This run uses the ASAP7 PDK with modified .lib files. The gates' delay, capacitance and power values were changed, so the results differ from those of the original ASAP7. The other PDK files (.lef, .gds, wire RC) are unchanged.

**config.mk**
```make
export PLATFORM = asap7
export DESIGN_NAME = microtile_out_monitor_flat
export DESIGN_NICKNAME = d
export VERILOG_FILES = /design/src/rtl/microtile_out_monitor_pkg.sv /design/src/rtl/microtile_out_monitor_if.sv /design/src/rtl/microtile_out_monitor_fifo.sv /design/src/rtl/microtile_out_monitor.sv /design/src/flat_wrapper.sv
export SDC_FILE = /design/constraint.sdc
export NUM_CORES = 1
export LEC_CHECK = 0
export CORE_MARGIN = 2
export CORE_UTILIZATION = 65
export CORNER = WC
export DETAILED_ROUTE_END_ITERATION = 8
export DONT_BUFFER_PORTS = 1
export PLACE_DENSITY = 0.84
export SYNTH_ARGS = -nofsm -noshare
export SYNTH_HDL_FRONTEND = slang
export SYNTH_HIERARCHICAL = 1
export SYNTH_MINIMUM_KEEP_SIZE = 0
export SYNTH_SLANG_ARGS = --single-unit
export WC_NLDM_LIB_FILES = /design/modified/asap7sc7p5t_AO_RVT_SS_nldm_211120.lib /design/modified/asap7sc7p5t_INVBUF_RVT_SS_nldm_220122.lib /design/modified/asap7sc7p5t_OA_RVT_SS_nldm_211120.lib /design/modified/asap7sc7p5t_SIMPLE_RVT_SS_nldm_211120.lib /design/modified/asap7sc7p5t_SEQ_RVT_SS_nldm_220123.lib
```
**constraint.sdc**
```tcl
# times in ps, capacitances in fF
create_clock -name clk -period 1871 [get_ports clk]
set_input_delay 93.55 -clock clk [delete_from_list [all_inputs] [get_ports clk]]
set_output_delay 93.55 -clock clk [all_outputs]
set_load 5 [all_outputs]
```
**src/rtl/microtile_out_monitor_pkg.sv**
```systemverilog
// mon_pkg: shared constants and types for the microtile uo_out monitor.
//   DEPTH_DEF   - default event FIFO depth (entries, power of two, 2..16)
//   STAMP_W_DEF - default timestamp counter width
//   DATA_W      - width of the observed tile bus
//   PTR_W_DEF   - FIFO pointer width for the default depth
//   entry_t     - FIFO entry layout {data, stamp} at the default stamp width
package mon_pkg;

  localparam int DEPTH_DEF   = 4;
  localparam int STAMP_W_DEF = 8;
  localparam int DATA_W      = 8;
  localparam int PTR_W_DEF   = $clog2(DEPTH_DEF);

  typedef struct packed {
    logic [DATA_W-1:0]      data;
    logic [STAMP_W_DEF-1:0] stamp;
  } entry_t;

  // Pointer width for an arbitrary depth; a depth of 2 still needs one bit.
  function automatic int ptr_w(input int depth);
    return (depth <= 2) ? 1 : $clog2(depth);
  endfunction

endpackage

```
**src/rtl/microtile_out_monitor_if.sv**
```systemverilog
// Read-side bus of the monitor event FIFO (first-word-fall-through).
//   rd_valid - head entry available          (master -> slave)
//   rd_ready - consumer accepts head entry   (slave  -> master)
//   rd_data  - captured uo value of the head (master -> slave)
//   rd_stamp - timestamp of the head         (master -> slave)
interface microtile_out_monitor_if
  import mon_pkg::*;
#(
  parameter int STAMP_W = STAMP_W_DEF
) ();

  logic               rd_valid;
  logic               rd_ready;
  logic [DATA_W-1:0]  rd_data;
  logic [STAMP_W-1:0] rd_stamp;

  modport master (output rd_valid, output rd_data, output rd_stamp, input rd_ready);
  modport slave  (input rd_valid, input rd_data, input rd_stamp, output rd_ready);

endinterface

```
**src/rtl/microtile_out_monitor_fifo.sv**
```systemverilog
// mon_fifo: small first-word-fall-through FIFO.
//   clk, rst   - clock, asynchronous active-high reset
//   push_i     - write wdata_i (accepted when not full, or when popping)
//   pop_i      - drop head entry (ignored when empty)
//   wdata_i    - entry to write
//   rdata_o    - raw head storage (qualify with empty_o / count_o)
//   full_o, empty_o, count_o - occupancy status
module mon_fifo
  import mon_pkg::*;
#(
  parameter int DEPTH = DEPTH_DEF,
  parameter int W     = DATA_W + STAMP_W_DEF,
  localparam int PW   = ptr_w(DEPTH),
  localparam int CW   = $clog2(DEPTH) + 1
) (
  input  logic          clk,
  input  logic          rst,
  input  logic          push_i,
  input  logic          pop_i,
  input  logic [W-1:0]  wdata_i,
  output logic [W-1:0]  rdata_o,
  output logic          full_o,
  output logic          empty_o,
  output logic [CW-1:0] count_o
);

  logic [W-1:0]  mem_q [DEPTH];
  logic [PW-1:0] wr_ptr_q, wr_ptr_d;
  logic [PW-1:0] rd_ptr_q, rd_ptr_d;
  logic [CW-1:0] count_q, count_d;
  logic          push_ok, pop_ok;

  assign full_o  = (count_q == CW'(DEPTH));
  assign empty_o = (count_q == '0);
  assign count_o = count_q;
  assign rdata_o = mem_q[rd_ptr_q];

  // A push into a full FIFO is still taken when the head leaves this cycle.
  assign pop_ok  = pop_i & ~empty_o;
  assign push_ok = push_i & (~full_o | pop_ok);

  // DEPTH is a power of two, so pointers wrap by natural overflow.
  always_comb begin
    wr_ptr_d = wr_ptr_q;
    rd_ptr_d = rd_ptr_q;
    count_d  = count_q;
    if (push_ok) wr_ptr_d = wr_ptr_q + PW'(1);
    if (pop_ok)  rd_ptr_d = rd_ptr_q + PW'(1);
    case ({push_ok, pop_ok})
      2'b10:   count_d = count_q + CW'(1);
      2'b01:   count_d = count_q - CW'(1);
      default: count_d = count_q;
    endcase
  end

  always_ff @(posedge clk or posedge rst) begin
    if (rst) begin
      wr_ptr_q <= '0;
      rd_ptr_q <= '0;
      count_q  <= '0;
    end else begin
      wr_ptr_q <= wr_ptr_d;
      rd_ptr_q <= rd_ptr_d;
      count_q  <= count_d;
    end
  end

  // Storage needs no reset: contents are only visible while count is nonzero.
  always_ff @(posedge clk) begin
    if (push_ok) mem_q[wr_ptr_q] <= wdata_i;
  end

endmodule

```
**src/rtl/microtile_out_monitor.sv**
```systemverilog
// microtile_out_monitor: watches an asynchronous tile uo_out bus, queues each
// change together with a free-running timestamp, and exposes the queue on a
// FWFT read interface.
//   clk, rst - clock, asynchronous active-high reset
//   uo_in    - tile uo_out bus (asynchronous to clk)
//   enable   - 1 = queue change events, 0 = track changes without queueing
//   clr_ovf  - synchronous clear of overflow
//   overflow - sticky: an event was dropped because the FIFO was full
//   rd       - read interface (rd_valid/rd_ready/rd_data/rd_stamp)
module microtile_out_monitor
  import mon_pkg::*;
#(
  parameter int DEPTH   = DEPTH_DEF,
  parameter int STAMP_W = STAMP_W_DEF
) (
  input  logic                    clk,
  input  logic                    rst,
  input  logic [DATA_W-1:0]       uo_in,
  input  logic                    enable,
  input  logic                    clr_ovf,
  output logic                    overflow,
  microtile_out_monitor_if.master rd
);

  localparam int CW = $clog2(DEPTH) + 1;

  // Same layout as mon_pkg::entry_t, sized for this instance's stamp width.
  typedef struct packed {
    logic [DATA_W-1:0]  data;
    logic [STAMP_W-1:0] stamp;
  } ent_t;

  logic [DATA_W-1:0]  s1_q, s2_q, last_q;
  logic [STAMP_W-1:0] stamp_q, stamp_d;
  logic               ovf_q, ovf_d;

  logic               evt, push, pop, ovf_set;
  logic               fifo_full, fifo_empty;
  logic [CW-1:0]      fifo_cnt;
  ent_t               wr_ent, head;

  // Two-flop synchronizer, change tracker and timestamp counter. last follows
  // s2 unconditionally, so changes seen while disabled are absorbed and do not
  // reappear as events once enable returns.
  always_ff @(posedge clk or posedge rst) begin
    if (rst) begin
      s1_q    <= '0;
      s2_q    <= '0;
      last_q  <= '0;
      stamp_q <= '0;
      ovf_q   <= 1'b0;
    end else begin
      s1_q    <= uo_in;
      s2_q    <= s1_q;
      last_q  <= s2_q;
      stamp_q <= stamp_d;
      ovf_q   <= ovf_d;
    end
  end

  assign stamp_d = stamp_q + STAMP_W'(1);
  assign evt     = (s2_q != last_q);
  assign push    = evt & enable;
  assign pop     = rd.rd_ready & ~fifo_empty;
  assign wr_ent  = '{data: s2_q, stamp: stamp_q};

  // Drop only when full and the head is not leaving in the same cycle;
  // a set beats a simultaneous clear.
  assign ovf_set = push & fifo_full & ~pop;
  always_comb begin
    ovf_d = ovf_q;
    if (ovf_set)      ovf_d = 1'b1;
    else if (clr_ovf) ovf_d = 1'b0;
  end
  assign overflow = ovf_q;

  mon_fifo #(
    .DEPTH (DEPTH),
    .W     (DATA_W + STAMP_W)
  ) u_fifo (
    .clk     (clk),
    .rst     (rst),
    .push_i  (push),
    .pop_i   (pop),
    .wdata_i (wr_ent),
    .rdata_o (head),
    .full_o  (fifo_full),
    .empty_o (fifo_empty),
    .count_o (fifo_cnt)
  );

  // Head fields read as zero whenever nothing is queued (including in reset).
  assign rd.rd_valid = ~fifo_empty;
  assign rd.rd_data  = (fifo_cnt != '0) ? head.data  : '0;
  assign rd.rd_stamp = (fifo_cnt != '0) ? head.stamp : '0;

endmodule

```
**src/flat_wrapper.sv**
```systemverilog
// flat-port wrapper written by rule: the top's interface ports become plain ports
module microtile_out_monitor_flat import mon_pkg::*;
#(
  parameter int DEPTH   = DEPTH_DEF,
  parameter int STAMP_W = STAMP_W_DEF
)
  (clk, rst, uo_in, enable, clr_ovf, overflow, rd_rd_valid, rd_rd_data, rd_rd_stamp, rd_rd_ready);
  microtile_out_monitor_if #(.STAMP_W(STAMP_W)) rd_i ();
  input  logic clk;
  input  logic rst;
  input  logic [DATA_W-1:0] uo_in;
  input  logic enable;
  input  logic clr_ovf;
  output logic overflow;
  output wire logic [$bits(rd_i.rd_valid)-1:0] rd_rd_valid;
  output wire logic [$bits(rd_i.rd_data)-1:0] rd_rd_data;
  output wire logic [$bits(rd_i.rd_stamp)-1:0] rd_rd_stamp;
  input wire logic [$bits(rd_i.rd_ready)-1:0] rd_rd_ready;
  assign rd_rd_valid = rd_i.rd_valid;
  assign rd_rd_data = rd_i.rd_data;
  assign rd_rd_stamp = rd_i.rd_stamp;
  assign rd_i.rd_ready = rd_rd_ready;
  microtile_out_monitor #(.DEPTH(DEPTH), .STAMP_W(STAMP_W)) u_core (.clk(clk), .rst(rst), .uo_in(uo_in), .enable(enable), .clr_ovf(clr_ovf), .overflow(overflow), .rd(rd_i));
endmodule
```
**asap7_excerpts/config.mk**
```make
# Excerpt of asap7/config.mk
# A value set with ?= is a default, which the design's own settings replace.
export DONT_USE_CELLS          = *x1p*_ASAP7* *xp*_ASAP7*
export DONT_USE_CELLS          += SDF* ICG*
export IO_PLACER_H             ?= M4
export IO_PLACER_V             ?= M5
export PLACE_DENSITY ?= 0.60
export MIN_ROUTING_LAYER       ?= M2
export MIN_CLK_ROUTING_LAYER   ?= M4
export MAX_ROUTING_LAYER       ?= M7
```
**asap7_excerpts/tech.lef**
```lef
# Excerpt of asap7/lef/asap7_tech_1x_201209.lef
LAYER M1
  TYPE ROUTING ;
  DIRECTION VERTICAL ;
  PITCH 0.036 ;
  WIDTH 0.018 ;
END M1
LAYER M2
  TYPE ROUTING ;
  DIRECTION HORIZONTAL ;
  WIDTH 0.018 ;
  PITCH 0.045 0.036 ;
END M2
LAYER M3
  TYPE ROUTING ;
  DIRECTION VERTICAL ;
  PITCH 0.036 ;
  WIDTH 0.018 ;
END M3
LAYER M4
  TYPE ROUTING ;
  DIRECTION HORIZONTAL ;
  PITCH 0.048 ;
  WIDTH 0.024 ;
END M4
LAYER M5
  TYPE ROUTING ;
  DIRECTION VERTICAL ;
  PITCH 0.048 ;
  WIDTH 0.024 ;
END M5
LAYER M6
  TYPE ROUTING ;
  DIRECTION HORIZONTAL ;
  PITCH 0.064 ;
  WIDTH 0.032 ;
END M6
LAYER M7
  TYPE ROUTING ;
  DIRECTION VERTICAL ;
  PITCH 0.064 ;
  WIDTH 0.032 ;
  TYPE ROUTING ;
  DIRECTION VERTICAL ;
END M7
# Excerpt of asap7/lef/asap7sc7p5t_28_R_1x_220121a.lef
SITE asap7sc7p5t
  CLASS CORE ;
  SIZE 0.054 BY 0.270 ;
END asap7sc7p5t
```
**asap7_excerpts/setRC.tcl**
```tcl
# Excerpt of asap7/setRC.tcl
# Resistance in kohm and capacitance in fF, per um of wire. Final timing uses extracted values instead.
set_layer_rc -layer M2 -resistance 4.62311E-02 -capacitance 1.84542E-01
set_layer_rc -layer M3 -resistance 3.63251E-02 -capacitance 1.53955E-01
set_layer_rc -layer M4 -resistance 2.03083E-02 -capacitance 1.89434E-01
set_layer_rc -layer M5 -resistance 1.93005E-02 -capacitance 1.71593E-01
set_layer_rc -layer M6 -resistance 1.18619E-02 -capacitance 1.76146E-01
set_layer_rc -layer M7 -resistance 1.25311E-02 -capacitance 1.47030E-01
set_wire_rc -signal -resistance 3.23151E-02 -capacitance 1.73323E-01
set_wire_rc -clock -resistance 5.13971E-02 -capacitance 1.44549E-01
```
**asap7_excerpts/modified/cells.lib**
```liberty
/* modified .lib (not the original values) */
/* An excerpt, not the whole library; the values are the modified ones that the flow read. It holds,
   for a selection of cell families, the type with the most instances after synthesis of the first
   run. It also covers part of the worst setup path after layout of the first run. Delay tables are
   given for some arcs of that path, cut to the rows and columns near its slews and loads. Where
   several tables fit an arc's edges, the slowest sets its delay; tables that set no delay on this
   path are left out. The other tables are samples, cut to their first index points. Units and
   nominal conditions, the same in each file, are given once. Everything else is left out. */
/* /design/modified/asap7sc7p5t_AO_RVT_SS_nldm_211120.lib (modified) */
library (asap7sc7p5t_AO_RVT_SS_nldm_211120) {
  delay_model : table_lookup;
  capacitive_load_unit (1,ff);
  leakage_power_unit : "1pW";
  time_unit : "1ps";
  voltage_unit : "1V";
  nom_voltage : 0.63;
  lu_table_template (delay_template_7x7_x1) {
    variable_1 : input_net_transition;
    variable_2 : total_output_net_capacitance;
  }
  cell (AO21x1_ASAP7_75t_R) {
    area : 0.08748;
    leakage_power () {
      value : 2632.69;
    }
    pin (Y) {
      direction : output;
      function : "(A1 * A2) + (B)";
      max_capacitance : 46.08;
      timing () {
        related_pin : "A1";
        timing_sense : positive_unate;
        timing_type : combinational;
        cell_rise (delay_template_7x7_x1) {
          index_1 ("5, 10, 20");
          index_2 ("0.72, 1.44");
          values ( \
            "30.9083, 37.4854", \
            "32.49, 39.071", \
            "35.5491, 42.0872" \
          );
        }
      }
    }
    pin (A1) {
      direction : input;
      capacitance : 0.478491;
    }
    pin (A2) {
      direction : input;
      capacitance : 0.491274;
    }
    pin (B) {
      direction : input;
      capacitance : 0.492101;
    }
  }
}
/* /design/modified/asap7sc7p5t_INVBUF_RVT_SS_nldm_220122.lib (modified) */
library (asap7sc7p5t_INVBUF_RVT_SS_nldm_211120) {
  lu_table_template (delay_template_7x7_x1) {
    variable_1 : input_net_transition;
    variable_2 : total_output_net_capacitance;
  }
  cell (BUFx2_ASAP7_75t_R) {
    area : 0.0729;
    leakage_power () {
      value : 3526.63;
    }
    pin (Y) {
      direction : output;
      function : "A";
      max_capacitance : 92.16;
      timing () {
        related_pin : "A";
        timing_sense : positive_unate;
        timing_type : combinational;
        cell_rise (delay_template_7x7_x1) {
          index_1 ("40, 80, 160");
          index_2 ("23.04, 46.08");
          values ( \
            "133.041, 224.579", \
            "146.032, 237.563", \
            "164.074, 255.433" \
          );
        }
      }
    }
    pin (A) {
      direction : input;
      capacitance : 0.57741;
    }
  }
  cell (INVx1_ASAP7_75t_R) {
    area : 0.04374;
    leakage_power () {
      value : 1103.17;
    }
    pin (Y) {
      direction : output;
      function : "!A";
      max_capacitance : 46.08;
      timing () {
        related_pin : "A";
        timing_sense : negative_unate;
        timing_type : combinational;
        cell_rise (delay_template_7x7_x1) {
          index_1 ("20, 40, 80");
          index_2 ("5.76, 11.52, 23.04");
          values ( \
            "67.2618, 119.125, 222.944", \
            "78.039, 129.744, 233.184", \
            "99.4593, 151.325, 254.439" \
          );
        }
      }
    }
    pin (A) {
      direction : input;
      capacitance : 0.723457;
    }
  }
}
/* /design/modified/asap7sc7p5t_OA_RVT_SS_nldm_211120.lib (modified) */
library (asap7sc7p5t_OA_RVT_SS_nldm_211120) {
  lu_table_template (delay_template_7x7_x1) {
    variable_1 : input_net_transition;
    variable_2 : total_output_net_capacitance;
  }
  power_lut_template (power_template_7x7_x1) {
    variable_1 : input_transition_time;
    variable_2 : total_output_net_capacitance;
  }
  cell (OA211x2_ASAP7_75t_R) {
    area : 0.11664;
    pin (Y) {
      direction : output;
      function : "(A1 * B * C) + (A2 * B * C)";
      max_capacitance : 92.16;
      timing () {
        related_pin : "A2";
        timing_sense : positive_unate;
        timing_type : combinational;
        cell_rise (delay_template_7x7_x1) {
          index_1 ("20, 40");
          index_2 ("2.88, 5.76");
          values ( \
            "54.7379, 67.1522", \
            "61.8798, 74.2854" \
          );
        }
      }
    }
    pin (A1) {
      direction : input;
      capacitance : 0.438942;
    }
    pin (A2) {
      direction : input;
      capacitance : 0.466961;
    }
    pin (B) {
      direction : input;
      capacitance : 0.353994;
    }
    pin (C) {
      direction : input;
      capacitance : 0.363901;
    }
  }
  cell (OA21x2_ASAP7_75t_R) {
    area : 0.10206;
    leakage_power () {
      value : 3768.48;
    }
    pin (Y) {
      direction : output;
      function : "(A1 * B) + (A2 * B)";
      max_capacitance : 92.16;
      internal_power () {
        related_pin : "B";
        when : "(!A1 * A2)";
        rise_power (power_template_7x7_x1) {
          index_1 ("5, 10");
          index_2 ("1.44, 2.88, 5.76");
          values ( \
            "0.173444, 0.181063, 0.188162", \
            "0.171017, 0.178368, 0.185589" \
          );
        }
      }
    }
    pin (A1) {
      direction : input;
      capacitance : 0.497615;
    }
    pin (A2) {
      direction : input;
      capacitance : 0.526636;
    }
    pin (B) {
      direction : input;
      capacitance : 0.51566;
    }
  }
}
/* /design/modified/asap7sc7p5t_SIMPLE_RVT_SS_nldm_211120.lib (modified) */
library (asap7sc7p5t_SIMPLE_RVT_SS_nldm_211120) {
  lu_table_template (delay_template_7x7_x1) {
    variable_1 : input_net_transition;
    variable_2 : total_output_net_capacitance;
  }
  power_lut_template (power_template_7x7_x1) {
    variable_1 : input_transition_time;
    variable_2 : total_output_net_capacitance;
  }
  cell (AND3x1_ASAP7_75t_R) {
    area : 0.08748;
    leakage_power () {
      value : 2864.82;
    }
    pin (Y) {
      direction : output;
      function : "(A * B * C)";
      max_capacitance : 46.08;
      timing () {
        related_pin : "B";
        timing_sense : positive_unate;
        timing_type : combinational;
        cell_fall (delay_template_7x7_x1) {
          index_1 ("80, 160, 320");
          index_2 ("1.44, 2.88");
          values ( \
            "50.5331, 58.9491", \
            "62.7156, 71.4733", \
            "77.6804, 86.9152" \
          );
        }
      }
    }
    pin (A) {
      direction : input;
      capacitance : 0.713268;
    }
    pin (B) {
      direction : input;
      capacitance : 0.664473;
    }
    pin (C) {
      direction : input;
      capacitance : 0.663446;
    }
  }
  cell (NAND2x1_ASAP7_75t_R) {
    area : 0.08748;
    leakage_power () {
      value : 1937.81;
    }
    pin (Y) {
      direction : output;
      function : "(!A) + (!B)";
      max_capacitance : 46.08;
      timing () {
        related_pin : "B";
        timing_sense : negative_unate;
        timing_type : combinational;
        cell_fall (delay_template_7x7_x1) {
          index_1 ("80, 160");
          index_2 ("0.72, 1.44");
          values ( \
            "38.3481, 50.0971", \
            "48.2339, 64.6541" \
          );
        }
      }
      internal_power () {
        related_pin : "B";
        rise_power (power_template_7x7_x1) {
          index_1 ("5, 10, 20");
          index_2 ("0.72, 1.44, 2.88");
          values ( \
            "0.27096, 0.279435, 0.2856", \
            "0.259831, 0.270443, 0.277793", \
            "0.25119, 0.256914, 0.267629" \
          );
        }
      }
    }
    pin (A) {
      direction : input;
      capacitance : 1.12838;
    }
    pin (B) {
      direction : input;
      capacitance : 1.12782;
    }
  }
  cell (NOR2x1_ASAP7_75t_R) {
    area : 0.08748;
    leakage_power () {
      value : 1595.99;
    }
    pin (Y) {
      direction : output;
      function : "(!A * !B)";
      max_capacitance : 46.08;
      timing () {
        related_pin : "A";
        timing_sense : negative_unate;
        timing_type : combinational;
        cell_rise (delay_template_7x7_x1) {
          index_1 ("5, 10, 20");
          index_2 ("0.72, 1.44");
          values ( \
            "16.5942, 22.1278", \
            "18.5364, 24.1111", \
            "21.8986, 27.5149" \
          );
        }
      }
    }
    pin (A) {
      direction : input;
      capacitance : 0.977813;
    }
    pin (B) {
      direction : input;
      capacitance : 0.99388;
    }
  }
  cell (OR2x2_ASAP7_75t_R) {
    area : 0.08748;
    pin (Y) {
      direction : output;
      function : "(A) + (B)";
      max_capacitance : 92.16;
      timing () {
        related_pin : "B";
        timing_sense : positive_unate;
        timing_type : combinational;
        cell_rise (delay_template_7x7_x1) {
          index_1 ("80, 160");
          index_2 ("1.44, 2.88");
          values ( \
            "55.1412, 61.4637", \
            "71.9974, 78.6603" \
          );
        }
      }
    }
    pin (A) {
      direction : input;
      capacitance : 0.543989;
    }
    pin (B) {
      direction : input;
      capacitance : 0.559844;
    }
  }
  cell (OR3x1_ASAP7_75t_R) {
    area : 0.08748;
    leakage_power () {
      value : 1430.07;
    }
    pin (Y) {
      direction : output;
      function : "(A) + (B) + (C)";
      max_capacitance : 46.08;
    }
    pin (A) {
      direction : input;
      capacitance : 0.631556;
    }
    pin (B) {
      direction : input;
      capacitance : 0.587538;
    }
    pin (C) {
      direction : input;
      capacitance : 0.588138;
    }
  }
  cell (TIEHIx1_ASAP7_75t_R) {
    area : 0.04374;
    leakage_power () {
      value : 2.03134;
    }
    pin (H) {
      direction : output;
      function : "1";
    }
  }
  cell (XNOR2x2_ASAP7_75t_R) {
    area : 0.16038;
    leakage_power () {
      value : 4788.74;
    }
    pin (Y) {
      direction : output;
      function : "(A * B) + (!A * !B)";
      max_capacitance : 92.16;
      timing () {
        related_pin : "B";
        timing_sense : positive_unate;
        timing_type : combinational;
        when : "A";
        cell_rise (delay_template_7x7_x1) {
          index_1 ("160, 320");
          index_2 ("1.44, 2.88");
          values ( \
            "130.221, 141.991", \
            "168.446, 181.533" \
          );
        }
      }
    }
    pin (A) {
      direction : input;
      capacitance : 0.947301;
    }
    pin (B) {
      direction : input;
      capacitance : 0.901731;
    }
  }
}
/* /design/modified/asap7sc7p5t_SEQ_RVT_SS_nldm_220123.lib (modified) */
library (asap7sc7p5t_SEQ_RVT_SS_nldm_220123) {
  lu_table_template (delay_template_7x7) {
    variable_1 : input_net_transition;
    variable_2 : total_output_net_capacitance;
  }
  power_lut_template (passive_power_template_7x1) {
    variable_1 : input_transition_time;
  }
  cell (DFFASRHQNx1_ASAP7_75t_R) {
    area : 0.37908;
    pin (QN) {
      direction : output;
      function : "IQN";
      max_capacitance : 46.08;
      timing () {
        related_pin : "CLK";
        timing_sense : non_unate;
        timing_type : rising_edge;
        cell_fall (delay_template_7x7) {
          index_1 ("80, 160");
          index_2 ("2.88, 5.76, 11.52");
          values ( \
            "161.798, 187.899, 229.456", \
            "181.686, 207.791, 249.373" \
          );
        }
      }
    }
    pin (CLK) {
      direction : input;
      capacitance : 0.598895;
    }
    pin (D) {
      direction : input;
      capacitance : 0.728379;
    }
    pin (RESETN) {
      direction : input;
      capacitance : 0.971554;
    }
    pin (SETN) {
      direction : input;
      capacitance : 1.41645;
    }
    ff (IQN,IQNN) {
      clear : "!SETN";
      clocked_on : "CLK";
      next_state : "!D";
      preset : "!RESETN";
    }
  }
  cell (DFFHQNx1_ASAP7_75t_R) {
    area : 0.2916;
    leakage_power () {
      value : 4470.5;
    }
    pin (QN) {
      direction : output;
      function : "IQN";
      max_capacitance : 46.08;
    }
    pin (CLK) {
      direction : input;
      capacitance : 0.61636;
      internal_power () {
        when : "(!D * !QN)";
        fall_power (passive_power_template_7x1) {
          index_1 ("5, 10, 20");
          values ( \
            "0.537049, 0.534547, 0.529671" \
          );
        }
      }
    }
    pin (D) {
      direction : input;
      capacitance : 0.724122;
    }
    ff (IQN,IQNN) {
      clocked_on : "CLK";
      next_state : "!D";
    }
  }
}
```
# results with the modified .lib
# Word-level counts from Yosys, hierarchy flattened
# Memories as Yosys holds them, arrays and structs flattened.
# Cells that the tools add are included.
[op_classes] eq_ne=4 bitwise_logic=10 reduce_logical=4 n_mux=7 n_addsub=5
[ops] operator="8-bit 2-to-1 mux" n=2
[ops] operator="8-bit by 1-bit adder with 8-bit output, second input constant" n=1
[ops] operator="8-bit != test" n=1
[ops] operator="1-bit bitwise AND" n=6
[ops] operator="3-bit case mux with 2 select lines" n=1
[ops] operator="2-bit by 1-bit adder with 2-bit output, second input constant" n=2
[ops] operator="1-bit 2-to-1 mux" n=4
[ops] operator="2-bit nonzero test" n=2
[ops] operator="3-bit by 1-bit adder with 3-bit output, second input constant" n=1
[ops] operator="3-bit == test, second input constant" n=1
[ops] operator="3-bit zero test" n=1
[ops] operator="1-bit NOT" n=3
[ops] operator="3-bit nonzero test" n=1
[ops] operator="3-bit by 1-bit subtractor with 3-bit output, second input constant" n=1
[ops] operator="2-bit by 1-bit == test with 1-bit output, second input constant" n=1
[ops] operator="2-bit == test, second input constant" n=1
[ops] operator="1-bit bitwise OR" n=1
[word_totals] inputBits=13 n_memories=1 word_cells=39 mem_bits_rw=64 register_bits=40 output_inout_bits=18
[memory_table] memory="u_core.u_fifo.mem_q" words=4 word_bits=16 rd=1 rd_clocked_by_memory_dff=0 wr=1 line_no="microtile_out_monitor_fifo.sv:27" rtl="logic [W-1:0] mem_q [DEPTH];"

# Depth between registers and ports, before layout
# Gate-level depths: netlist of the first run.
[logic_depth] ltp_word=8 ltp_mapped=12 ltp_nobuf=8

# Modules after synthesis
# Netlist of the first run, hierarchy kept.
[modules_own_cells] module="mon_fifo" cells_per_inst=387 area_each_um2=49.543 n_inst=1 seq_area_each_um2=21.316
[modules_own_cells] module="microtile_out_monitor" cells_per_inst=108 area_each_um2=18.910 n_inst=1 seq_area_each_um2=12.510

# Least setup slack after synthesis of the first run
# No wires, ideal clock.
[synth_timing] kind="register -> register" from="register u_core.u_fifo.count_q[2] (netlist: u_core/u_fifo/count_o[2])" to="memory u_core/u_fifo/mem_q[3][10] in the netlist's numbering" stages_incl_launch_ff=12 t_arrival_ps=736.8 setup_time_ps=37.5 setup_slack_ps=1096.7 path_cell_list="DFFASRHQNx1 -> AND3x1 -> INVx1 -> NAND2x1 -> INVx1 -> BUFx6f -> OR2x2 -> OA211x2 -> BUFx12f -> NAND2x2 -> BUFx6f -> AO21x2"
[synth_via] elab_chain_cells=8
[synth_lines] item="start: declaration" line_no="microtile_out_monitor_fifo.sv:30" rtl="logic [CW-1:0] count_q, count_d;"
[synth_lines] item="start signal: assignment" line_no="microtile_out_monitor_fifo.sv:64" rtl="count_q <= count_d;"
[synth_lines] item="3-bit zero test" line_no="microtile_out_monitor_fifo.sv:34" rtl="assign empty_o = (count_q == '0);"
[synth_lines] item="named net u_core.fifo_empty" line_no="microtile_out_monitor.sv:38" rtl="logic fifo_full, fifo_empty;"
[synth_lines] item="1-bit NOT"
[synth_lines] item="named net rd_rd_valid" line_no="flat_wrapper.sv:15" rtl="output wire logic [$bits(rd_i.rd_valid)-1:0] rd_rd_valid;"
[synth_lines] item="1-bit bitwise AND" line_no="microtile_out_monitor.sv:64" rtl="assign pop = rd.rd_ready & ~fifo_empty;"
[synth_lines] item="named net u_core.pop" line_no="microtile_out_monitor.sv:37" rtl="logic evt, push, pop, ovf_set;"
[synth_lines] item="1-bit bitwise AND" line_no="microtile_out_monitor_fifo.sv:39" rtl="assign pop_ok = pop_i & ~empty_o;"
[synth_lines] item="1-bit bitwise OR" line_no="microtile_out_monitor_fifo.sv:40" rtl="assign push_ok = push_i & (~full_o | pop_ok);"
[synth_lines] item="1-bit bitwise AND" line_no="microtile_out_monitor_fifo.sv:40"
[synth_lines] item="1-bit 2-to-1 mux" line_no="microtile_out_monitor_fifo.sv:70" rtl="if (push_ok) mem_q[wr_ptr_q] <= wdata_i;"
[synth_lines] item="1-bit 2-to-1 mux (not written as such)" line_no="microtile_out_monitor_fifo.sv:70"
[synth_lines] item="end: declaration" line_no="microtile_out_monitor_fifo.sv:27"
# The timed path passes the listed nets, and every way through them passes these cells.

# Worst setup path after layout of the first run
[layout_timing] from="register u_core.u_fifo.count_q[0] (netlist: u_core/u_fifo/count_o[0])" to="register u_core.u_fifo.wr_ptr_q[1]"
[layout_via] elab_chain_cells=6
[layout_lines] item="3-bit zero test" line_no="microtile_out_monitor_fifo.sv:34"
[layout_lines] item="named net u_core.fifo_empty" line_no="microtile_out_monitor.sv:38"
[layout_lines] item="1-bit NOT"
[layout_lines] item="named net rd_rd_valid" line_no="flat_wrapper.sv:15"
[layout_lines] item="1-bit bitwise AND" line_no="microtile_out_monitor.sv:64"
[layout_lines] item="named net u_core.pop" line_no="microtile_out_monitor.sv:37"
[layout_lines] item="1-bit bitwise AND" line_no="microtile_out_monitor_fifo.sv:39"
[layout_lines] item="1-bit bitwise OR" line_no="microtile_out_monitor_fifo.sv:40"
[layout_lines] item="1-bit bitwise AND" line_no="microtile_out_monitor_fifo.sv:40"
[layout_lines] item="end signal: assignment" line_no="microtile_out_monitor_fifo.sv:62" rtl="wr_ptr_q <= wr_ptr_d;"
[layout_lines] item="end: declaration" line_no="microtile_out_monitor_fifo.sv:28" rtl="logic [PW-1:0] wr_ptr_q, wr_ptr_d;"
# The timed path passes the listed nets, and every way through them passes these cells.
# A chain may end at the register's enable or synchronous reset.

# The excerpt's cells in the synthesized netlist of the first run
[synth_cell_usage] lib_cell="INVx1" n=69 area_um2=3.018
[synth_cell_usage] lib_cell="NAND2x1" n=67 area_um2=5.861
[synth_cell_usage] lib_cell="DFFHQNx1" n=64 area_um2=18.662
[synth_cell_usage] lib_cell="OA21x2" n=51 area_um2=5.205
[synth_cell_usage] lib_cell="DFFASRHQNx1" n=40 area_um2=15.163
[synth_cell_usage] lib_cell="AND3x1" n=37 area_um2=3.237
[synth_cell_usage] lib_cell="AO21x1" n=31 area_um2=2.712
[synth_cell_usage] lib_cell="BUFx2" n=21 area_um2=1.531
[synth_cell_usage] lib_cell="OA211x2" n=18 area_um2=2.100
[synth_cell_usage] lib_cell="XNOR2x2" n=8 area_um2=1.283
[synth_cell_usage] lib_cell="OR3x1" n=7 area_um2=0.612
[synth_cell_usage] lib_cell="OR2x2" n=3 area_um2=0.262
[synth_cell_usage] lib_cell="NOR2x1" n=2 area_um2=0.175
[synth_cell_usage] lib_cell="TIEHIx1" n=2 area_um2=0.087
[synth_cell_usage] lib_cell="other types (16)" n=75 area_um2=8.544
[synth_cell_usage] lib_cell="total" n=495 area_um2=68.453

# Slew, load and delay along the final worst setup path of the first run
# Extracted parasitics: loads include the wires, and delays are computed at the effective capacitance, not at the whole load.
[layout_launch] kind="register -> register" launch_clk_at_ps=150.1
[layout_path_arcs] lib_cell="DFFASRHQNx1" pins="CLK -> QN" edges="rise -> fall" input_wire_delay_ps=0.0 input_slew_ps=115.7 output_load_fF=6.45 arc_delay_ps=201.4 out_arrival_ps=351.5
[layout_path_arcs] lib_cell="AND3x1" pins="B -> Y" edges="fall -> fall" input_wire_delay_ps=0.9 input_slew_ps=121.8 output_load_fF=2.65 arc_delay_ps=64.0 out_arrival_ps=416.3
[layout_path_arcs] lib_cell="INVx1" pins="A -> Y" edges="fall -> rise" input_wire_delay_ps=0.1 input_slew_ps=38.0 output_load_fF=6.42 arc_delay_ps=82.6 out_arrival_ps=499.0
[layout_path_arcs] lib_cell="NAND2x1" pins="B -> Y" edges="rise -> fall" input_wire_delay_ps=0.2 input_slew_ps=141.1 output_load_fF=1.26 arc_delay_ps=57.3 out_arrival_ps=556.5
[layout_path_arcs] lib_cell="INVx1" pins="A -> Y" edges="fall -> rise" input_wire_delay_ps=0.1 input_slew_ps=70.9 output_load_fF=6.53 arc_delay_ps=101.1 out_arrival_ps=657.7
[layout_path_arcs] lib_cell="OR2x2" pins="B -> Y" edges="rise -> rise" input_wire_delay_ps=0.8 input_slew_ps=150.6 output_load_fF=1.47 arc_delay_ps=70.1 out_arrival_ps=728.5
[layout_path_arcs] lib_cell="OA211x2" pins="A2 -> Y" edges="rise -> rise" input_wire_delay_ps=0.1 input_slew_ps=25.6 output_load_fF=5.58 arc_delay_ps=68.0 out_arrival_ps=796.7
[layout_path_arcs] lib_cell="BUFx2" pins="A -> Y" edges="rise -> rise" input_wire_delay_ps=0.6 input_slew_ps=60.7 output_load_fF=26.95 arc_delay_ps=151.8 out_arrival_ps=949.0
[layout_path_arcs] lib_cell="XNOR2x2" pins="B -> Y" edges="rise -> rise" input_wire_delay_ps=0.6 input_slew_ps=259.2 output_load_fF=1.03 arc_delay_ps=150.3 out_arrival_ps=1099.9
[layout_capture] t_arrival_ps=1100.0 required_ps=1996.7 setup_slack_ps=896.6

# results with the modified .lib
==> impl_results.md, run 1 <==
* Outcome: complete, no violations
* N_diodes at 0
* Routed length on M3 at 568 µm
* Clock Latency Late Sink at 151 ps
* Slowest-stage cell, CP: DFFASRHQNx1
* Post-synth cell types at 30
* Pins over their slew limit at 0
* Nets at 573
* PwrDens at 3750 nW/µm²
* R2R Setup Slk at 897 ps
* Clk root buf: BUFx2
* Initial Utilization at 67.1%
* Slew HR at 11.4%
* Tmin final at ~1000 ps
* Hold WC Path Type: primary input to flop
* Peak VDD IR at 1.71 mV
* Total track usage at 6.83%
* CP peak stage delay at 201 ps
* # rows at 37
* Arrival @ worst endpoint at between 1000 and 1500 ps
* H-Tree Depth at 3
* Largest delay share family, worst path: buffers and inverters
* Core Region at approximately 100 µm²
* GR Overflow Total at 0
* Vias in the first global route at 3908
* Yosys warns at 34
* Setup bufs post-CTS at 0
* Resize count post-CTS at 0
* Pin count of the biggest net entering global routing at 67
* Finished Cell Area at 74.7 µm²
* Clock Sink Count at 104
* Clock transition at path regs at between 100 and 150 ps
* CP Launch Type: flop
* Final Wtd Congestion at 0.552
* Synthesized area per cell at 0.138 µm²
* DP Wirelength at between 700 and 800 µm
* MaxCap Viol Count at 0
* WL/cell at about 1.8 µm
* Final Util at 73.2%
* First-pass GRT wire length at 1880 µm
* Highest Signal Layer: M5
* Worst path bufs/invs at 3
* Ratio of cells with drive above 1 in the final layout at 34.9%
* RSZ-0062 raised after global routing: false
* Setup Skew at ~19 ps
* Fmax at 1.03 GHz
* Post-synthesis sequential area ratio at 49.4%
* Worst EP required at 1997 ps
* Total detailed-routing wirelength at 1140 µm
* R2R depth at 8
* RR Endpoint: u_core/u_fifo/wr_ptr_q[1]
* Area growth, synth to finish at 9.09%
* Start point of the worst hold path: uo_in[1]
* Hold depth at 4
* CP dominant cell by count: INVx1
* Die Wd at about 14 µm
* DR vias/cell at between 6 and 7
* Clock buffer depth at 2
* Mapped Area at 68.5 µm²
* Fillers at around 490
* Setup_tns at 0 ps
* Final ANT Viol Nets at 0
* Fin crit share at 52.1%
* Pre-CTS WS at between 900 and 1000 ps
* CP Cell Sequence: AND3x1 > INVx1 > NAND2x1 > INVx1 > OR2x2 > OA211x2 > BUFx2 > XNOR2x2
* Via total after detailed routing at 4219
* Worst slew pin tran at 284 ps
* Synthesized flop and latch total at 104
* Port bufs at 0
* Chip Height at 14.3 µm
* DR WL M4 at between 100 and 150 µm
* Wire length on M2 at 442 µm
* Final Hold Vio Count at 0
* CTS Buf Count at 9
* # setup viols final at 0
* Critical path class: flop to flop
* Leak at ~1200 nW
* Syn Inst Count at 495
* Worst setup margin at between 800 and 900 ps
* Crit end category: flop
* I/O pins at 31
* CTS tree: done
* Initial drt markers at 120
* Critical path peak fanout at 33
* DRT Pass-1 Iters at 3
* Hold endpoint: u_core/s1_q[1]
* Cell Area, Placed at approximately 70 µm²
* Die ar. at 203 µm²
* Worst reg2reg startpoint: u_core/u_fifo/count_o[0]
* Post-route DRC at 0
==> cells in the final DEF (no fill, tap or decap), types with 2 or more instances in the layout <==
master       netlist  final
DFFASRHQNx1       40     40
OAI21x1            3      3
OR4x1              3      3
AO32x1             2      2
OR2x2              3      3
AND3x1            37     37
NAND2x2            2      2
INVx2              0      2
XNOR2x2            8      8
DFFHQNx1          64     64
BUFx2             21     54
AO21x1            31     31
INVx3              0      2
NOR2x1             2      2
OA211x2           18     18
XOR2x2             7      7
AO21x2            20     20
TIEHIx1            2     40
XOR2x1             2      2
AND2x2            21     21
OR3x1              7      7
OA21x2            51     51
INVx1             69     67
NAND2x1           67     67
==> area by class of cell <==
type / count / area [µm²] / share of cell area [%]
Multi-Input combinational cell: 288 / 28.6 / 38.3
Timing Repair Buffer: 47 / 3.48 / 4.67
Sequential cell: 104 / 33.8 / 45.3
Tap cell: 74 / 2.16 / 2.89
Clock inverter: 5 / 0.656 / 0.879
Inverter: 70 / 3.16 / 4.24
Tie cell: 40 / 1.75 / 2.34
Clock buffer: 11 / 1.04 / 1.39
==> worst max-delay path by stage <==
stage,from,endpoint,cells after the start
floorplan,u_core/u_fifo/count_o[2],u_core/u_fifo/mem_q[3][10],11
global placement,u_core/u_fifo/count_o[0],u_core/u_fifo/wr_ptr_q[1],8
detailed placement,u_core/u_fifo/count_o[0],u_core/u_fifo/wr_ptr_q[1],8
CTS,u_core/u_fifo/count_o[0],u_core/u_fifo/wr_ptr_q[1],8
global route,u_core/u_fifo/count_o[0],u_core/u_fifo/wr_ptr_q[1],8
finish,u_core/u_fifo/count_o[0],u_core/u_fifo/wr_ptr_q[1],8
==> cell usage after synthesis <==
cell type / instances / area (µm²)
TIEHIx1: 2 / 0.0875
NOR2x1: 2 / 0.175
BUFx2: 21 / 1.53
XOR2x2: 7 / 1.12
OR2x2: 3 / 0.262
NAND2x1: 67 / 5.86
AND2x2: 21 / 1.84
AND3x1: 37 / 3.24
DFFASRHQNx1: 40 / 15.2
AO21x2: 20 / 2.04
OA211x2: 18 / 2.10
OAI21x1: 3 / 0.350
AND4x1: 1 / 0.102
OA21x2: 51 / 5.21
NAND2x2: 2 / 0.292
DFFHQNx1: 64 / 18.7
BUFx3: 5 / 0.437
AO211x2: 1 / 0.233
XNOR2x1: 1 / 0.175
AO21x1: 31 / 2.71
AO32x1: 2 / 0.233
INVx5: 1 / 0.102
OR4x1: 3 / 0.306
BUFx6f: 4 / 0.583
OR3x1: 7 / 0.612
BUFx12f: 1 / 0.262
OR5x1: 1 / 0.117
XNOR2x2: 8 / 1.28
XOR2x1: 2 / 0.350
INVx1: 69 / 3.02
==> stage by stage <==
| step | hold slack [ps] | power, mW | instances |
|---|---|---|---|
| finish | 15.8 | 0.280 | 639 |
| global route | 1.11 | 0.288 | 639 |
| CTS | 0.186 | 0.280 | 638 |
| floorplan | 69.6 | 0.242 | 533 |
| global placement | 69.7 | 0.246 | 583 |
| detailed placement | 69.7 | 0.248 | 583 |
==> power breakdown <==
part | switching (mW) | internal, mW | total (mW)
Combinational | 0.0631 | 0.0760 | 0.140
Sequential | 0.0135 | 0.0935 | 0.107
Clock | 0.0219 | 0.0105 | 0.0325
Total | 0.0985 | 0.180 | 0.280
==> per-layer routing <==
layer	up-vias	GRT usage, %
M4	22	2.20
M5	0	1.45
M2	2264	15.9
M6	0	0
M3	258	13.7
M7	-	0
M1	1675	-
==> cell families (layout without fill, tap and decap cells) <==
logic type | after synthesis | in the layout | share of synthesized area [%]
AO/OA/AOI/OAI | 126 | 126 | 18.8
XOR/XNOR | 18 | 18 | 4.28
buffers and inverters | 101 | 133 | 8.67
flip-flops | 104 | 104 | 49.4
other | 2 | 40 | 0.128
AND/OR/NAND/NOR | 144 | 144 | 18.7
==> what timing repair did <==
item,in CTS,in global routing
hold buffers,39,1
endpoints found under the hold margin,32,5
setup endpoints to repair,0,0
==> flip-flops by register name, summed over array words and instances (netlist names) <==
signal                  count
u_core/overflow             1
u_core/u_fifo/wr_ptr_q      2
u_core/stamp_q              8
u_core/u_fifo/mem_q        64
u_core/s1_q                 8
u_core/last_q               8
u_core/u_fifo/rd_ptr_q      2
u_core/u_fifo/count_o       3
u_core/s2_q                 8
==> worst min-delay path: stages <==
cell,delay (ps)
BUFx2,29
BUFx2,34
BUFx2,34
BUFx2,34
No activity file was read; power rests on OpenSTA's default activity.
==> run 2: changes to the inputs <==
- CORE_UTILIZATION: 65 -> 57
- PLACE_DENSITY: 0.84 -> 0.78
- clock period: 1871 -> 800 ps (I/O delays scaled with it)
# results with the modified .lib
==> run 2 against run 1 <==
  * Critical path depth fell by 1
  * Global-route usage fell by 0.35 points
  * Clock power rose by 140%
  * Highest routed layer is now M6
  * Die area rose by 10%
  * Count of clock-buffer cells in the layout fell by 1
  * Via count rose by 2.5%
  * First-iteration DRC count fell by 2.5%
  * Largest cell class unchanged
  * Power rose by 140%
==> impl_results.md, run 2 (synthesis gave the netlist of run 1 again) <==
* Chip Height at 15.0 µm (+4.9%)
* Final Wtd Congestion at 0.528 (-4.3%)
* Routed length on M3 at 581 µm (+2.3%)
* Slowest-stage cell, CP: DFFASRHQNx1
* RSZ-0062 raised after global routing: false
* Die Wd at 15.0 µm (+4.9%)
* Port bufs at 0 (unchanged)
* Worst EP required at 934 ps (-1063 ps)
* Post-route DRC at 0 (unchanged)
* DP Wirelength at 755 µm (-0.32%)
* Fmax at 1.33 GHz (+29%)
* Worst reg2reg startpoint: u_core/s2_q[3]
* Clock Latency Late Sink at 132 ps (-19 ps)
* Commonest non-fill, non-tap cell in the layout: INVx1
* Worst slew pin tran at 254 ps (-29.6 ps)
* # setup viols final at 0 (unchanged)
* Hold Slack at 5.58 ps (-10.2 ps)
* Critical Path End: u_core/u_fifo/mem_q[3][9]
* Clock transition at path regs at 67 ps (-52 ps)
* Critical path class: flop to flop
* CTS tree: done
* Final Hold Vio Count at 0 (unchanged)
* DRT Pass-1 Iters at 4 (+1)
* Fin crit share at 94.1% (+42 points)
* WL/cell at 1.76 µm (-1.2%)
* Worst path depth at 7 (-1)
* # rows at 39 (+5.4%)
* Clock buffer depth at 2 (unchanged)
* Peak VDD IR at 4.64 mV (+170%)
* Slew HR at 20.6% (+9.2 points)
* First-pass GRT wire length at 1920 µm (+2.1%)
* Largest delay share family, worst path: compound AO/OA/AOI/OAI gates
* Area growth, synth to finish at 11.9%
* Final std cells w/o fill at 663 (+3.8%)
* CP Cell Sequence: XOR2x1 > OR4x1 > OA21x2 > OA211x2 > BUFx2 > AND3x1 > AO21x2
* Most frequent cells in the layout: INVx1 (68), NAND2x1 (67), DFFHQNx1 (64), BUFx2 (61), OA21x2 (51)
* Ratio of cells with drive above 1 in the final layout at 36.9% (+2.1 points)
* Arrival @ worst endpoint at 887 ps (-213 ps)
* Die ar. at 224 µm² (+10%)
* Placed insts at 594 (+1.9%)
* Highest Signal Layer: M6
* Reg with most FFs: u_core/u_fifo/mem_q
* Total detailed-routing wirelength at 1170 µm (+2.5%)
* Critical path peak fanout at 18 (-45%)
* Initial Utilization at 59.9% (-7.2 points)
* Resize count post-CTS at 0 (unchanged)
* Final ANT Viol Nets at 0 (unchanged)
* Tmin final at 753 ps (-222 ps)
* DR vias/cell at 6.52 (-1.2%)
* Via total after detailed routing at 4326 (+2.5%)
* RR Endpoint: u_core/u_fifo/mem_q[3][9]
* H-Tree Depth at 3 (unchanged)
* I/O pins at 31 (unchanged)
* Hold WC Path Type: primary input to async pin
* Pin count of the biggest net entering global routing at 67 (unchanged)
* Setup_tns at 0 ps (unchanged)
* Worst path bufs/invs at 1 (-2)
* Clk root buf: BUFx4
* Total track usage at 6.48% (-0.35 points)
* Wire length on M2 at 463 µm (+4.8%)
* N_diodes at 0 (unchanged)
* Clock Sink Count at 104 (unchanged)
* Core Region at 114 µm² (+12%)
* Nets at 593 (+3.5%)
* Vias in the first global route at 4015 (+2.7%)
* Tot Pwr at 661 µW (+140%)
* CP Launch Type: flop
* Max reg flops at 64 (unchanged)
* Critical Path Start: u_core/s2_q[3]
* R2R Setup Slk at 47 ps (-849 ps)
* Crit end category: flop
* MaxCap Viol Count at 0 (unchanged)
* Setup Skew at 11.5 ps (-7.48 ps)
* DR WL M4 at 95 µm (-19%)
* R2R depth at 7 (-1)
* Pins over their slew limit at 0 (unchanged)
* GR Overflow Total at 0 (unchanged)
* CP peak stage delay at 154 ps (-48 ps)
* PwrDens at 8630 nW/µm² (+130%)
* Outcome: complete, no violations
* CTS Buf Count at 9 (unchanged)
* Initial drt markers at 117 (-2.5%)
* Leak at 1240 nW (+5.3%)
-- run 2: per-stage QoR --
| stage | setup WS (ps) | utilization, % | instance area [µm²] |
|---|---|---|---|
| 2_1_floorplan | 25.7 | - | 70.1 |
| 3_3_place_gp | 40.7 | 62.0 | 70.9 |
| 3_5_place_dp | 32.1 | 62.0 | 70.9 |
| 4_1_cts | 16.7 | 66.8 | 76.3 |
| 5_1_grt | 27.4 | 67.0 | 76.6 |
| 6_report | 47.3 | 67.0 | 76.6 |
-- run 2: timing repair --
item / in CTS / in global routing
hold buffers: 51 / 0
endpoints found under the setup margin: 0 / 30
setup buffers: 0 / 2
endpoints found under the hold margin: 29 / 0
-- run 2: worst min-delay path by stage --
stage / endpoint / from / slack, ps
2_1_floorplan: u_core/s1_q[0] / uo_in[0] / 16
3_3_place_gp: u_core/s1_q[3] / uo_in[3] / 16
3_5_place_dp: u_core/s1_q[6] / uo_in[6] / 16
4_1_cts: u_core/stamp_q[2] / rst / 2
5_1_grt: u_core/stamp_q[3] / rst / 0.2
6_report: u_core/stamp_q[3] / rst / 6
-- run 2: final cells by class --
type                            count  area [µm²]
Tie cell                           40        1.75
Timing Repair Buffer               67        5.26
Clock buffer                       10        1.06
Multi-Input combinational cell    288        28.6
Inverter                           70        3.16
Sequential cell                   104        33.8
Tap cell                           78        2.27
Clock inverter                      6       0.685
Fill cell                         550        37.7
-- run 2: where the power goes --
part / internal (mW) / total (mW) / switching (mW)
Sequential: 0.217 / 0.245 / 0.0271
Combinational: 0.184 / 0.338 / 0.154
Clock: 0.0273 / 0.0780 / 0.0506
-- run 2: routing by layer --
| layer | vias to the layer above | track usage [%] |
|---|---|---|
| M7 | - | 0 |
| M6 | 0 | 0 |
| M5 | 3 | 2.14 |
| M4 | 25 | 1.90 |
| M3 | 225 | 12.8 |
| M2 | 2359 | 14.8 |
| M1 | 1714 | - |
-- run 2: worst min-delay path, delay by kind of cell --
family,cells,cell delay [ps]
buffers and inverters,4,176
==> run 3: changes to the inputs <==
- CORE_ASPECT_RATIO: unset -> 2
- CORE_MARGIN: 2 -> 1.5
# results with the modified .lib
==> run 3 against run 2 <==
  * Cell count is 4.7% higher
  * Final area increased by 1.2%
  * Via count down 0.12%
  * Sequential power is essentially flat
  * Register-to-register slack worse by 18 ps
  * Worst hold slack better by 1.5 ps
  * Combinational power about the same
  * Critical path depth down 1
  * Power is 1.1% higher
  * Die area decreased by 11%
  * Maximum frequency down 2.4%
  * Count of clock-buffer cells in the layout is 1 higher
  * Critical path type unchanged
  * Critical endpoint is now u_core/u_fifo/wr_ptr_q[1]
  * Highest routed layer is now M5
==> impl_results.md, run 3 (synthesis gave the netlist of run 1 again) <==
* Post-route DRC at 0 (unchanged)
* Ratio of cells with drive above 1 in the final layout at 36.8% (-0.15 points)
* Tmin final at 771 ps (+18.2 ps)
* Hold WC Path Type: primary input to flop
* Outcome: complete, no violations
* CP Launch Type: flop
* Clock Sink Count at 104 (unchanged)
* Critical path class: flop to flop
* Busiest grt layer: M3
* Area growth, synth to finish at 13.3%
* H-Tree Depth at 3 (unchanged)
* Final ANT Viol Nets at 0 (unchanged)
* First-pass GRT wire length at 1910 µm (-0.68%)
* Worst EP required at 892 ps (-42 ps)
* DR WL M4 at 59 µm (-38%)
* Pins over their slew limit at 0 (unchanged)
* Pin count of the biggest net entering global routing at 65 (-3.0%)
* Clock transition at path regs at 70 ps (+3 ps)
* Via total after detailed routing at 4321 (-0.12%)
* MaxCap Viol Count at 0 (unchanged)
* Reg with most FFs: u_core/u_fifo/mem_q
* Worst slew pin tran at 254 ps (+0.321 ps)
* DP Wirelength at 831 µm (+10%)
* R2R depth at 6 (-1)
* N_diodes at 0 (unchanged)
* Clk root buf: BUFx4
* Crit end category: flop
* Die Wd at 10.7 µm (-28%)
* Core Region at 117 µm² (+2.2%)
* Nets at 590 (-0.51%)
* Slowest-stage cell, CP: DFFASRHQNx1
* CTS tree: done
* Total track usage at 7.40% (+0.92 points)
* Port bufs at 0 (unchanged)
* Vias in the first global route at 4172 (+3.9%)
* Final Wtd Congestion at 0.517 (-2.0%)
* Hold depth at 5
* Die ar. at 199 µm² (-11%)
* Most frequent cells in the layout: INVx1 (67), NAND2x1 (67), DFFHQNx1 (64), BUFx2 (59), OA21x2 (51)
* Chip Height at 18.5 µm (+24%)
* Grt M4 use at 1.37% (-0.53 points)
* Clock Latency Late Sink at 132 ps (about the same)
* GRT M3 Usage at 17.2% (+4.4 points)
* CP Cell Sequence: XOR2x2 > OR4x1 > OA21x2 > OA211x2 > BUFx3 > XNOR2x2
* Hold Slack at 7.04 ps (+1.45 ps)
* Total detailed-routing wirelength at 1150 µm (-1.5%)
* Fmax at 1.30 GHz (-2.4%)
* Arrival @ worst endpoint at 863 ps (-23 ps)
* Slew HR at 20.5% (-0.10 points)
* # rows at 56 (+44%)
* Routed length on M3 at 668 µm (+15%)
* WL/cell at 1.66 µm (-5.9%)
* Final Hold Vio Count at 0 (unchanged)
* Leak at 1230 nW (-0.45%)
* Max reg flops at 64 (unchanged)
* M2 Resource Use GR at 14.9% (+0.086 points)
* GR Overflow Total at 0 (unchanged)
* Setup Skew at 13.0 ps (+1.52 ps)
* CP peak stage delay at 147 ps (-7 ps)
* DRT Pass-1 Iters at 3 (-1)
* PwrDens at 8620 nW/µm² (about the same)
* RSZ-0062 raised after global routing: false
* I/O pins at 31 (unchanged)
* Wire length on M2 at 404 µm (-13%)
* DR vias/cell at 6.23 (-4.6%)
* Initial Utilization at 58.6% (-1.3 points)
* Fin crit share at 96.4% (+2.3 points)
* Clock buffer depth at 2 (unchanged)
* CTS Buf Count at 9 (unchanged)
* # setup viols final at 0 (unchanged)
* Critical path peak fanout at 23 (+5)
* Setup_tns at 0 ps (unchanged)
* Initial drt markers at 75 (-36%)
* Peak VDD IR at 2.15 mV (-54%)
## run 3: cell types whose count changed in the layout (fill, tap and decap cells not counted)
cell          change
BUFx4f            +1
BUFx3             +1
INVx5             -1
INVx8             +1
INVx2             -1
CKINVDCx8         +1
INVx1             -1
BUFx2             -2
BUFx12f           +1
BUFx6f            -3
INVx3             -1
INVx4             +2
CKINVDCx5p33      -1
## run 3: layout make-up
type                            instances  area, µm²
Inverter                               70       3.16
Fill cell                             574       39.2
Sequential cell                       104       33.8
Tie cell                               40       1.75
Clock buffer                           11       1.30
Clock inverter                          5      0.729
Multi-Input combinational cell        288       28.6
Tap cell                              112       3.27
Timing Repair Buffer                   64       4.91
## run 3: power by group
group          internal [mW]  switching, mW  total [mW]
Combinational          0.182          0.154       0.336
Sequential             0.217         0.0272       0.245
Clock                 0.0338         0.0533      0.0872
## run 3: layer usage
metal / vias to the layer above / share of wire [%]
M4: 24 / 5.1
M2: 2416 / 35
M1: 1708 / -
M7: - / 0
M3: 173 / 58
M6: 0 / 0
M5: 0 / 1.8
## run 3: final timing paths
kind | startpoint | to | slack [ps]
setup / recovery | u_core/s2_q[6] | u_core/u_fifo/wr_ptr_q[1] | 29
hold / removal | clr_ovf | u_core/overflow | 7
setup reg to reg | u_core/s2_q[6] | u_core/u_fifo/wr_ptr_q[1] | 29
hold reg to reg | u_core/s1_q[7] | u_core/s2_q[7] | 85
max in group asynchronous | rst | u_core/s2_q[0] | 721
min in group asynchronous | rst | u_core/stamp_q[0] | 8
## run 3: repair_timing
action                    4_1_cts  5_1_grt
hold endpoints to repair       32        0
setup buffers                   0        0
hold buffers                   50        0
gates resized for setup         0        0
## run 3: stage by stage
step | utilization (%) | worst slack (ps) | instance area, µm² | power [mW] | cells
global route | 66.4 | 8.64 | 77.6 | 0.688 | 694
CTS | 66.4 | 28.5 | 77.6 | 0.670 | 694
detailed placement | 61.6 | 44.4 | 71.9 | 0.583 | 628
floorplan | - | 25.7 | 70.1 | 0.565 | 533
global placement | 61.6 | 56.5 | 71.9 | 0.579 | 628
finish | 66.4 | 29.2 | 77.6 | 0.668 | 694
## run 3: critical path: cells and delay by family, from the launching register on
| family | cells | cell delay [ps] |
|---|---|---|
| buf+inv | 1 | 99 |
| simple gates | 1 | 68 |
| xor+xnor | 2 | 214 |
| compound gates | 2 | 200 |
| flops | 1 | 147 |
